==> config.mk <==
export PLATFORM = ihp-sg13g2
export DESIGN_NAME = args_regbank
export DESIGN_NICKNAME = d
export VERILOG_FILES = /design/src/rtl/args_regbank.sv
export SDC_FILE = /design/constraint.sdc
export NUM_CORES = 1
export LEC_CHECK = 0
export BUFFER_PORTS_ARGS = -buffer_cell sg13g2_buf_2
export CORE_MARGIN = 35
export CORE_UTILIZATION = 43
export DETAILED_ROUTE_END_ITERATION = 7
export GPL_TIMING_DRIVEN = 0
export PLACE_DENSITY = 0.75
export SYNTH_ARGS = -nofsm -noshare
export SYNTH_HDL_FRONTEND = slang
export SYNTH_SLANG_ARGS = --single-unit
==> constraint.sdc <==
create_clock -name clk -period 4.62 [get_ports clk]
set_input_delay 0.462 -clock clk [delete_from_list [all_inputs] [get_ports clk]]
set_output_delay 0.462 -clock clk [all_outputs]
set_load 0.1 [all_outputs]
==> src/rtl/args_regbank.sv <==
// ---------------------------------------------------------------------------
// args_regbank
//
// Small memory-mapped register bank. Each of the NU registers is DW bits wide
// and lives at byte address BA + i*(DW/8). Each register has a type taken from
// the 2-bit field TP[2*i +: 2]:
//   2'b00  RO        - read returns rregs slice sampled in the ren cycle
//   2'b01  RW        - byte-strobed writes, reset value from DV slice
//   2'b10  W1C       - rregs bits set, write-one clears, set wins
//   2'b11  reserved  - behaves as RO
//
// Optional feature (compile-time macro ARGS_REGBANK_SHADOW_EN):
//   Adds input 'commit'. RW writes then land in a shadow copy, reads return
//   the shadow, and wregs only loads the shadows on an edge with commit=1.
//   A commit in the same cycle as a write publishes the pre-write shadow.
//
// Ports
//   clk     in   1         clock, the only clock domain
//   rst     in   1         asynchronous active-high reset
//   commit  in   1         publish shadows to wregs (only with the macro)
//   rregs   in   DW*NU     RO values / W1C set pulses
//   wregs   out  DW*NU     RW register values, RO and W1C slices are 0
//   wen     in   1         write request
//   waddr   in   AW        write byte address
//   wdata   in   DW        write data
//   wstrb   in   DW/8      write byte enables
//   werr    out  1         one-cycle pulse on a write miss
//   ren     in   1         read request, accepted every cycle
//   raddr   in   AW        read byte address
//   rvalid  out  1         read data valid, one cycle after ren
//   rdata   out  DW        registered read data, held while rvalid=0
//   rerr    out  1         read miss, qualified by rvalid
//   irq     out  1         registered OR of all W1C bits
// ---------------------------------------------------------------------------
module args_regbank #(
    parameter int unsigned          BA = 16'h0000,
    parameter int                   NU = 4,
    parameter int                   AW = 32,
    parameter int                   DW = 32,
    parameter logic [2*NU-1:0]      TP = {NU{2'b01}},
    parameter logic [DW*NU-1:0]     DV = '0
) (
    input  logic                clk,
    input  logic                rst,
`ifdef ARGS_REGBANK_SHADOW_EN
    input  logic                commit,
`endif
    input  logic [DW*NU-1:0]    rregs,
    output logic [DW*NU-1:0]    wregs,
    input  logic                wen,
    input  logic [AW-1:0]       waddr,
    input  logic [DW-1:0]       wdata,
    input  logic [DW/8-1:0]     wstrb,
    output logic                werr,
    input  logic                ren,
    input  logic [AW-1:0]       raddr,
    output logic                rvalid,
    output logic [DW-1:0]       rdata,
    output logic                rerr,
    output logic                irq
);

    localparam int         NB    = DW / 8;
    localparam logic [1:0] T_RW  = 2'b01;
    localparam logic [1:0] T_W1C = 2'b10;

    // Per-register decode results and read-back values
    logic [NU-1:0] whit;
    logic [NU-1:0] rhit;
    logic [NU-1:0] w1c_any;
    logic [DW-1:0] rd_val [NU];

    // Byte strobes expanded to a bit mask
    logic [DW-1:0] wmask;

    genvar gi;

    generate
        for (gi = 0; gi < NB; gi++) begin : g_mask
            assign wmask[gi*8 +: 8] = {8{wstrb[gi]}};
        end
    endgenerate

    generate
        for (gi = 0; gi < NU; gi++) begin : g_reg
            localparam logic [1:0]    TYPE = TP[2*gi +: 2];
            // Exact-match decode: any misaligned or out-of-range address
            // simply matches no register.
            localparam logic [AW-1:0] ADDR = AW'(BA) + AW'(gi * NB);

            assign whit[gi] = (waddr == ADDR);
            assign rhit[gi] = (raddr == ADDR);

            if (TYPE == T_RW) begin : g_rw
                localparam logic [DW-1:0] RST_VAL = DV[gi*DW +: DW];

                // In shadow builds val_q is the shadow copy; otherwise it is
                // the live register driven onto wregs.
                logic [DW-1:0] val_q;
                logic [DW-1:0] val_d;
                logic          unused_rregs;

                always_comb begin
                    val_d = val_q;
                    if (wen && whit[gi]) begin
                        val_d = (val_q & ~wmask) | (wdata & wmask);
                    end
                end

                always_ff @(posedge clk or posedge rst) begin
                    if (rst) begin
                        val_q <= RST_VAL;
                    end else begin
                        val_q <= val_d;
                    end
                end

`ifdef ARGS_REGBANK_SHADOW_EN
                logic [DW-1:0] out_q;
                logic [DW-1:0] out_d;

                // Commit samples val_q (pre-write), so a write in the same
                // cycle only becomes visible on a later commit.
                always_comb begin
                    out_d = out_q;
                    if (commit) begin
                        out_d = val_q;
                    end
                end

                always_ff @(posedge clk or posedge rst) begin
                    if (rst) begin
                        out_q <= RST_VAL;
                    end else begin
                        out_q <= out_d;
                    end
                end

                assign wregs[gi*DW +: DW] = out_q;
`else
                assign wregs[gi*DW +: DW] = val_q;
`endif
                assign rd_val[gi]   = val_q;
                assign w1c_any[gi]  = 1'b0;
                assign unused_rregs = ^rregs[gi*DW +: DW];
            end else if (TYPE == T_W1C) begin : g_w1c
                logic [DW-1:0] val_q;
                logic [DW-1:0] val_d;
                logic [DW-1:0] clr;

                // Clear is applied first and the set OR-ed in afterwards,
                // so a simultaneous set and clear leaves the bit set.
                always_comb begin
                    clr = '0;
                    if (wen && whit[gi]) begin
                        clr = wdata & wmask;
                    end
                    val_d = (val_q & ~clr) | rregs[gi*DW +: DW];
                end

                always_ff @(posedge clk or posedge rst) begin
                    if (rst) begin
                        val_q <= '0;
                    end else begin
                        val_q <= val_d;
                    end
                end

                assign wregs[gi*DW +: DW] = '0;
                assign rd_val[gi]         = val_q;
                assign w1c_any[gi]        = |val_q;
            end else begin : g_ro
                // RO and reserved: no storage, writes are accepted and
                // ignored, reads return the live input.
                assign wregs[gi*DW +: DW] = '0;
                assign rd_val[gi]         = rregs[gi*DW +: DW];
                assign w1c_any[gi]        = 1'b0;
            end
        end
    endgenerate

    // -----------------------------------------------------------------------
    // Read path, write-error and interrupt flops
    // -----------------------------------------------------------------------
    logic [DW-1:0] rdata_q;
    logic [DW-1:0] rdata_d;
    logic          rvalid_q;
    logic          rvalid_d;
    logic          rerr_q;
    logic          rerr_d;
    logic          werr_q;
    logic          werr_d;
    logic          irq_q;
    logic          irq_d;
    logic [DW-1:0] rd_sel;

    always_comb begin
        rd_sel = '0;
        for (int i = 0; i < NU; i++) begin
            if (rhit[i]) begin
                rd_sel = rd_val[i];
            end
        end

        rvalid_d = ren;
        rdata_d  = rdata_q;
        rerr_d   = 1'b0;
        if (ren) begin
            if (|rhit) begin
                rdata_d = rd_sel;
            end else begin
                rdata_d = '0;
                rerr_d  = 1'b1;
            end
        end

        // Hits on RO/reserved registers are not errors.
        werr_d = wen && !(|whit);
        irq_d  = |w1c_any;
    end

    always_ff @(posedge clk or posedge rst) begin
        if (rst) begin
            rdata_q  <= '0;
            rvalid_q <= 1'b0;
            rerr_q   <= 1'b0;
            werr_q   <= 1'b0;
            irq_q    <= 1'b0;
        end else begin
            rdata_q  <= rdata_d;
            rvalid_q <= rvalid_d;
            rerr_q   <= rerr_d;
            werr_q   <= werr_d;
            irq_q    <= irq_d;
        end
    end

    assign rdata  = rdata_q;
    assign rvalid = rvalid_q;
    assign rerr   = rerr_q;
    assign werr   = werr_q;
    assign irq    = irq_q;

endmodule

==> out/metrics.csv, run 1 <==
stage,metric,value,unit
status,status,finished with violations,
status,failing checks,max-fanout violations,
timing,Final TNS setup,0,ns
power_and_ir_drop,VDD IR max,4.20,mV
grt,first-pass GRT wire length,54100,um
floorplanning,row cnt,45,
floorplanning,Initial Util,0.446,
worst_setup_path,r2r worst-path depth,4,
worst_setup_path,Critical Path Start,raddr[4],
worst_setup_path,RR Endpoint,rdata[12],
hold_path,Worst Hold Class,input pin to flop,
synthesis,Yosys warning count,1,
synthesis,mapped cell area,0.0134,sq mm
drt,DR WL/cell,43.1,um
cells_and_area,Layout Utilization,0.588,
floorplanning,Die X,246,um
job,Max-cap violations,0,
drt,DRC viols,0,
timing,fin crit share,0.437,
timing,Final Hold Vio Count,0,
drt,drt pass-1 iters,4,
cts,clock latency on the worst-skew pair,0.37,ns
timing,Pins Over Slew Limit,0,
grt,Total GRT Usage,0.0824,
synthesis,Syn Area/Cell,24.8,sq um
worst_setup_path,Critical Path RT,4.86,ns
hold_path,terminating pin of the worst hold path,rvalid,
cells_and_area,synthesis-to-finish area growth,31.8,%
cts,setup bufs post-CTS,0,
cts,Longest Clk Path Bufs,3,
drt,Routed Antenna Nets,0,
cells_and_area,fin cells,901,
worst_setup_path,Setup crit end kind,flop,
synthesis,Synth Instances,538,
worst_setup_path,reg-to-reg setup timing slack,3.87,ns
timing,minimum clock period,2.02,ns
worst_setup_path,Worst Setup Start Kind,input pin,
cells_and_area,ANT cells,0,
drt,Vias per Instance,6.18,
placement,IO Port Bufs,263,
cts,H-tree depth,5,
worst_setup_path,Crit path arrival time,2.26,ns
worst_setup_path,Worst Setup Path Type,input pin to flop,
placement,Placed Cells incl. Taps,849,
timing,endpoints failing setup,0,
cts,Post-CTS Hold Buffers,0,
timing,max-fanout violation count,1,
cts,post_cts resized,0,
cts,CTS tree,built,
grt,vias in the first global route,6095,
synthesis,register bit count reported by yosys,163,
drt,vias,5572,
synthesis,syn nets,770,
placement,placed wire-length estimate,31600,um
timing,Slew headroom,0.811,
placement,RD Place Congestion,0.592,
worst_setup_path,crit-path max FO,8,
cells_and_area,share of post-route cells with drive strength above 1,0.355,
cts,Clock transition at path regs,0.03,ns
cells_and_area,nets,1132,
power_and_ir_drop,Pleak,905,nW
cts,Num CTS Buffers,49,
timing,Worst-Margin Slew,0.474,ns
grt,largest net degree at the start of global routing,17,
floorplanning,Tap Cells,0,
drt,DR iter-0 viols,239,
grt,initial antenna violation count,0,
timing,Clock Skew,0.00466,ns
grt,grt ovf,0,
floorplanning,DIE AREA,0.0607,sq mm
drt,DRT Wirelength,38800,um
worst_setup_path,reg2reg start,g_reg[0].g_rw.val_q[12],
cts,# clock sinks,163,
hold_path,Hold Path Stages,1,
synthesis,Yosys cell types,23,
floorplanning,core area,0.0300,sq mm
power_and_ir_drop,power per cell area,200,mW/mm^2
floorplanning,I/O pins,396,
timing,RSZ-0062 raised after global routing,no,
placement,Post-Place Worst Slack,2.22,ns
floorplanning,Chip Height,246,um
timing,Fmax,495,MHz
cells_and_area,FILL cells,1528,
synthesis,sequential area share after synthesis,0.598,
synthesis,"Top FF cell, synth",dfrbpq_1,
hold_path,Hold Startpoint,ren,
timing,final worst slack,2.60,ns
cts,CTS root buf,buf_8,
[per-layer routing]
layer	part of all wire	routed length, um	vias up	GRT usage
Metal1	-	-	2873	-
Metal2	0.53	20400	2636	0.199
Metal3	0.45	17600	63	0.136
Metal4	0.020	780	0	0
Metal5	0	0	-	0
[registers in the layout (all words and copies together) (netlist names)]
signal,count
g.g_rw.val_q,128
rdata,32
rerr,1
rvalid,1
werr,1
[final cells by class]
| type | instances | area [sq um] | area share |
|---|---|---|---|
| clock inverters | 3 | 16.3 | 0.000927 |
| plain buffers | 43 | 341 | 0.0194 |
| multi-input cells | 326 | 5000 | 0.284 |
| clock buffers | 49 | 1500 | 0.0854 |
| repair buffers | 311 | 2730 | 0.155 |
| inverters | 5 | 27.2 | 0.00154 |
| tie cells | 1 | 7.26 | 0.000412 |
| flip-flops and latches | 163 | 7990 | 0.453 |
[how the worst max path moves through the flow]
| stage | slack, ns | to |
|---|---|---|
| detailed placement | 2.22 | rdata[14] |
| finish | 2.60 | rdata[14] |
| floorplan | 1.18 | g_reg[0].g_rw.val_q[0] |
| global route | 2.45 | rdata[11] |
| global placement | 0.12 | g_reg[2].g_rw.val_q[12] |
| CTS | 2.61 | rdata[14] |
[through the flow]
step | instance area, sq um | power, mW | hold WS (ns)
3_5_place_dp | 16100 | 2.04 | 0.322
5_1_grt | 17600 | 3.59 | 0.164
2_1_floorplan | 13400 | 1.99 | 0.494
6_report | 17600 | 3.52 | 0.193
3_3_place_gp | 15700 | 2.05 | 0.319
4_1_cts | 17600 | 3.52 | 0.174
[placed cells by master (no fill, tap or decap)]
master	n
buf_2	266
dfrbpq_1	163
mux2_1	144
buf_1	86
nor2b_1	37
buf_8	34
a21o_1	32
nand4_1	29
mux4_1	16
a22oi_1	16
o21ai_1	16
buf_16	16
nor4_1	13
inv_1	8
and4_1	6
and2_1	5
nor2_1	4
nand2_1	3
nor4_2	2
a21oi_1	1
buf_4	1
nor3_1	1
nor3_2	1
tielo	1
[cell families after synthesis]
family | synth area share
simple gates | 0.0782
other cells | 0.000543
buf+inv | 0.0276
mux | 0.241
flops | 0.598
compound gates | 0.0549
[critical path, cell delays in order]
cell and delay, ns:
buf_2 0.06, nor4_2 0.37, nand2_1 0.13, buf_4 0.10, buf_1 0.17, nor4_2 0.42, buf_8 0.18, buf_1 0.20
a21o_1 0.16
[Yosys cell counts, types with 2 or more instances]
cell type,instances,area share
nor2b_1,37,0.025
mux4_1,16,0.046
o21ai_1,16,0.011
inv_1,5,0.0020
and4_1,6,0.0065
a21o_1,32,0.030
mux2_1,144,0.20
and2_1,5,0.0034
nor4_2,2,0.0033
buf_1,38,0.021
dfrbpq_1,163,0.60
nand4_1,29,0.024
nor2_1,4,0.0022
nand2_1,3,0.0016
buf_2,3,0.0020
nor4_1,13,0.011
a22oi_1,16,0.013
[where the power goes]
part | switching [mW] | internal [mW] | total (mW)
logic | 0.0664 | 0.0496 | 0.116
registers | 0.000205 | 1.91 | 1.91
clock network | 0.462 | 1.03 | 1.49
Note: power is estimated with default switching activity, not from simulation.
==> run 2: changes to the inputs <==
clock period = 2.05 ns   (was 4.62 ns; I/O delays follow)
==> run 2 against run 1 <==
The flow still finishes with violations (max-fanout violations). Sequential share of layout area fell by 0.070 points. Worst hold slack got worse by 0.15 ns. Power rose by 130%. Die area did not move. Sequential power rose by 130%. Largest power group unchanged.
==> out/metrics.csv, run 2 (synthesis results as in run 1) <==
stage,metric,value,unit
status,status,finished with violations,
status,failing checks,max-fanout violations,
grt,largest net degree at the start of global routing,17,
timing,final hold slack,0.0451,ns
hold_path,Hold Path Stages,2,
drt,Routed Antenna Nets,0,
drt,DRC viols,0,
worst_setup_path,Crit path arrival time,2.06,ns
placement,IO Port Bufs,263,
drt,Metal2 Wirelength,20600,um
drt,wire length on Metal4,1080,um
cells_and_area,"Design Area, Final",0.0176,sq mm
hold_path,Worst Hold Class,input pin to flop,
timing,Final Hold Vio Count,0,
floorplanning,Chip Height,246,um
cts,# clock sinks,163,
placement,area post-placement,0.0161,sq mm
cts,post_cts resized,0,
timing,Clock Skew,0.00393,ns
cts,Num CTS Buffers,49,
timing,Fmax,552,MHz
cts,Longest Clk Path Bufs,3,
placement,placed wire-length estimate,31800,um
timing,max-fanout violation count,1,
worst_setup_path,RR Endpoint,rdata[8],
timing,Worst-Margin Slew,0.534,ns
placement,Placed Cells incl. Taps,848,
timing,Slew headroom,0.787,
timing,fin crit share,0.883,
cts,clock latency on the worst-skew pair,0.37,ns
cells_and_area,most frequent cells in the layout,"buf_2 (266), dfrbpq_1 (163), mux2_1 (144), buf_1 (85), nor2b_1 (37)",
worst_setup_path,Critical Path Start,raddr[4],
grt,grt ovf,0,
worst_setup_path,CP bufs+invs,5,
hold_path,terminating pin of the worst hold path,g_reg[0].g_rw.val_q[2],
floorplanning,DIE AREA,0.0607,sq mm
drt,DR WL/cell,43.7,um
cts,CTS root buf,buf_8,
power_and_ir_drop,power per cell area,452,mW/mm^2
drt,drt pass-1 iters,4,
worst_setup_path,"slowest stage delay, CP",0.49,ns
worst_setup_path,reg2reg start,g_reg[1].g_rw.val_q[8],
cts,Clock transition at path regs,0.03,ns
timing,Pins Over Slew Limit,0,
floorplanning,Initial Util,0.446,
worst_setup_path,reg-to-reg setup timing slack,1.28,ns
worst_setup_path,Critical Path RT,2.30,ns
drt,wire length on Metal3,17700,um
placement,RD Place Congestion,0.594,
cells_and_area,"commonest non-fill, non-tap cell in the layout",buf_2,
power_and_ir_drop,Pleak,916,nW
floorplanning,Tap Cells,0,
worst_setup_path,CP top delay family,simple AND/OR/NAND/NOR gates,
grt,Total GRT Usage,0.0833,
grt,vias in the first global route,6177,
cells_and_area,share of post-route cells with drive strength above 1,0.356,
power_and_ir_drop,VDD IR max,6.97,mV
floorplanning,core area,0.0300,sq mm
floorplanning,Die X,246,um
cts,H-tree depth,5,
timing,minimum clock period,1.81,ns
grt,initial antenna violation count,0,
cts,Post-CTS Hold Buffers,2,
drt,DR iter-0 viols,294,
job,Max-cap violations,0,
floorplanning,row cnt,45,
worst_setup_path,Worst Setup Start Kind,input pin,
hold_path,Hold Startpoint,wdata[2],
cts,setup bufs post-CTS,0,
timing,Final TNS setup,0,ns
cells_and_area,nets,1133,
timing,endpoints failing setup,0,
grt,first-pass GRT wire length,54600,um
timing,RSZ-0062 raised after global routing,no,
worst_setup_path,Crit-path slowest cell,nor4_2,
drt,Vias per Instance,6.24,
cells_and_area,fin cells,902,
cells_and_area,Biggest register,g.g_rw.val_q,
worst_setup_path,Setup crit end kind,flop,
worst_setup_path,Worst Setup Path Type,input pin to flop,
worst_setup_path,crit-path max FO,8,
cells_and_area,synthesis-to-finish area growth,32.0,%
floorplanning,I/O pins,396,
drt,DRT Wirelength,39400,um
worst_setup_path,"Cell Chain, Critical Path",buf_2 -> nor4_2 -> nand2_1 -> buf_4 -> buf_1 -> nor4_2 -> buf_8 -> buf_1 -> a21o_1,
cells_and_area,ANT cells,0,
cts,CTS tree,built,
drt,vias,5624,
worst_setup_path,r2r worst-path depth,4,
cells_and_area,max reg flops,128,
## run 2: changes by cell type in the layout (fill, tap and decap cells not counted)
cell,previous run,this run
inv_1,8,7
buf_1,86,85
inv_2,0,1
dlygate4sd3_1,0,2
## run 2: through the flow
step / utilization / power, mW / worst slack (ns)
2_1_floorplan: - / 4.48 / 0.224
3_3_place_gp: 0.526 / 4.60 / -0.394
3_5_place_dp: 0.537 / 4.61 / -0.122
4_1_cts: 0.589 / 7.98 / 0.213
5_1_grt: 0.589 / 8.14 / 0.119
6_report: 0.589 / 7.97 / 0.240
## run 2: power breakdown
group	internal (mW)	switching [mW]	total [mW]
Combinational	0.114	0.152	0.266
Clock	2.32	1.08	3.40
Sequential	4.30	0.000378	4.31
Total	6.74	1.23	7.97
## run 2: final cells by class
cell class,instances,area [sq um]
inverter,5,29.0
multi-input combinational,326,5000
clock buffer,49,1500
sequential,163,7990
timing repair buffer,312,2760
buffer,43,341
tie,1,7.26
fill,1459,12300
clock inverter,3,16.3
## run 2: layer usage
metal   GRT usage  vias to the layer above  share of wire
Metal2      0.202                     2610           0.52
Metal5          0                        -              0
Metal4    0.00224                        0          0.027
Metal3      0.136                      141           0.45
Metal1          -                     2873              -
## run 2: worst max path at each step
stage	cells past startpoint	end
after floorplan	1	g_reg[0].g_rw.val_q[0]
after global placement	2	rdata[8]
after detailed placement	9	rdata[31]
after CTS	9	rdata[31]
after global routing	9	rdata[11]
final	9	rdata[31]
## run 2: worst reg2reg max path, delay by kind of cell, from the launching register on
kind            cells  stage delay (ns)
flops               1             0.20
compound gates      3             0.32
mux                 1             0.12
==> run 3: changes to the inputs <==
BUFFER_PORTS_ARGS = unset   (was -buffer_cell sg13g2_buf_2)
DONT_BUFFER_PORTS = 1   (was unset)
PLACE_DENSITY = unset   (was 0.75)
==> run 3 against run 2 <==
The run still ends with max-fanout violations unresolved. Core utilization down 6.2 points. Routed wire length decreased by 2.3%. Clock-buffer cell count did not move. Maximum frequency grew 3.7%. Power fell by 0.96%. Clock skew is 0.0022 ns higher. Final area decreased by 11%. Register-to-register slack got worse by 0.40 ns. First-iteration DRC count rose by 12%. Combinational power decreased by 15%. Via count fell by 10%. Critical path depth is 1 lower. Critical endpoint is now rdata[15].
==> out/metrics.csv, run 3 (synthesis results as in run 1) <==
stage,metric,value,unit
worst_setup_path,"Cell Chain, Critical Path",nor4_2 -> nand2_1 -> buf_4 -> buf_1 -> nor4_2 -> buf_8 -> buf_1 -> a21o_1,
timing,Fmax,573,MHz
grt,grt ovf,0,
placement,RD Place Congestion,0.621,
drt,DRC viols,0,
timing,fin crit share,0.852,
power_and_ir_drop,sequential share of power,0.547,
timing,final worst slack,0.304,ns
worst_setup_path,reg-to-reg setup timing slack,0.88,ns
power_and_ir_drop,sw frac,0.149,
worst_setup_path,CP top delay family,simple AND/OR/NAND/NOR gates,
cts,Post-CTS Hold Buffers,34,
grt,Total GRT Usage,0.0816,
floorplanning,Initial Util,0.446,
job,Max-cap violations,0,
cts,Clock transition at path regs,0.02,ns
cts,clock latency on the worst-skew pair,0.37,ns
cts,Num CTS Buffers,49,
worst_setup_path,crit-path max FO,8,
timing,Worst-Margin Slew,0.529,ns
cts,Longest Clk Path Bufs,3,
power_and_ir_drop,power per cell area,500,mW/mm^2
worst_setup_path,Worst Setup Path Type,input pin to flop,
floorplanning,I/O pins,396,
cells_and_area,Biggest register,g.g_rw.val_q,
worst_setup_path,Crit-path slowest cell,nor4_2,
cells_and_area,max reg flops,128,
timing,RSZ-0062 raised after global routing,no,
drt,DRT Wirelength,38500,um
worst_setup_path,Setup crit end kind,flop,
cells_and_area,share of post-route cells with drive strength above 1,0.0864,
floorplanning,core area,0.0300,sq mm
worst_setup_path,"slowest stage delay, CP",0.46,ns
drt,Vias per Instance,7.52,
timing,Pins Over Slew Limit,0,
cells_and_area,fin cells,671,
timing,Slew headroom,0.789,
drt,Routed Antenna Nets,0,
hold_path,Hold Path Stages,4,
worst_setup_path,CP bufs+invs,4,
timing,max-fanout violation count,1,
power_and_ir_drop,Clk pwr share,0.425,
cells_and_area,most frequent cells in the layout,"dfrbpq_1 (163), mux2_1 (144), buf_1 (85), nor2b_1 (37)",
drt,drt pass-1 iters,4,
timing,endpoints failing setup,0,
timing,Final Hold Vio Count,0,
status,status,finished with violations,
floorplanning,Tap Cells,0,
timing,Clock Skew,0.00612,ns
power_and_ir_drop,Pleak,1010,nW
floorplanning,Chip Height,246,um
grt,vias in the first global route,5364,
worst_setup_path,r2r worst-path depth,4,
floorplanning,row cnt,45,
worst_setup_path,Worst path depth,8,
grt,initial antenna violation count,0,
cells_and_area,nets,902,
timing,Final TNS setup,0,ns
power_and_ir_drop,Logic pwr share,0.029,
placement,placed wire-length estimate,31000,um
placement,Post-Place Worst Slack,-0.0720,ns
cts,post_cts resized,0,
worst_setup_path,Worst Setup Start Kind,input pin,
timing,minimum clock period,1.75,ns
worst_setup_path,Critical Path RT,2.29,ns
power_and_ir_drop,total net switching power,1.17,mW
cells_and_area,ANT cells,0,
cells_and_area,synthesis-to-finish area growth,18.1,%
floorplanning,Die X,246,um
cts,CTS tree,built,
worst_setup_path,Crit path arrival time,1.99,ns
status,failing checks,max-fanout violations,
drt,DR WL/cell,57.4,um
drt,vias,5046,
timing,final hold slack,0.110,ns
placement,Placed Cells incl. Taps,585,
cts,setup bufs post-CTS,0,
cells_and_area,"commonest non-fill, non-tap cell in the layout",dfrbpq_1,
cts,H-tree depth,5,
hold_path,Worst Hold Class,input pin to flop,
drt,DR iter-0 viols,330,
placement,IO Port Bufs,0,
grt,largest net degree at the start of global routing,17,
floorplanning,DIE AREA,0.0607,sq mm
power_and_ir_drop,VDD IR max,5.04,mV
power_and_ir_drop,Int Pwr,6.72,mW
cts,CTS root buf,buf_8,
power_and_ir_drop,Pwr Total,7.90,mW
cts,# clock sinks,163,
grt,first-pass GRT wire length,52900,um
==> run 3: cell count changes in the layout (fill, tap and decap cells not counted), sizes merged <==
| cell | change |
|---|---|
| buf | -263 |
| dlygate4sd3 | +32 |
==> run 3: worst paths after layout <==
| path | from | endpoint |
|---|---|---|
| setup reg to reg | g_reg[0].g_rw.val_q[12] | rdata[12] |
| max in group asynchronous | rst | g_reg[0].g_rw.val_q[10] |
| setup / recovery | raddr[4] | rdata[15] |
| hold / removal | raddr[30] | rerr |
| min in group asynchronous | rst | rdata[12] |
| hold reg to reg | g_reg[2].g_rw.val_q[17] | g_reg[2].g_rw.val_q[17] |
==> run 3: tightest hold or removal path, stage by stage <==
cell and delay, ns:
nor4_1 0.02, nand2_1 0.08, nor3_1 0.06, nor2_1 0.05
==> run 3: layout make-up <==
type / instances / area (sq um)
Sequential cell: 163 / 7990
Multi-Input combinational cell: 326 / 5000
Clock buffer: 49 / 1500
Fill cell: 1528 / 14200
Tie cell: 1 / 7.26
Buffer: 43 / 341
Clock inverter: 3 / 16.3
Inverter: 5 / 29.0
Timing Repair Buffer: 81 / 896
==> run 3: power groups by stage <==
stage / clock network, mW / logic, mW / registers, mW
final: 3.35 / 0.226 / 4.32
after global routing: 3.53 / 0.244 / 4.31
after CTS: 3.38 / 0.228 / 4.32
after detailed placement: 0 / 0.171 / 4.35
after global placement: 0 / 0.148 / 4.37
after floorplan: 0 / 0.113 / 4.36
==> run 3: per-layer routing <==
metal | vias up | global-route usage | routed length (um)
Metal1 | 2420 | - | -
Metal5 | - | 0 | 0
Metal4 | 0 | 0.00224 | 820
Metal2 | 2522 | 0.203 | 20800
Metal3 | 104 | 0.128 | 16900
==> run 3: through the flow <==
step | instance area, sq um | util
finish | 15800 | 0.527
global route | 15800 | 0.527
CTS | 15800 | 0.527
detailed placement | 13700 | 0.457
global placement | 13400 | 0.446
floorplan | 13400 | -
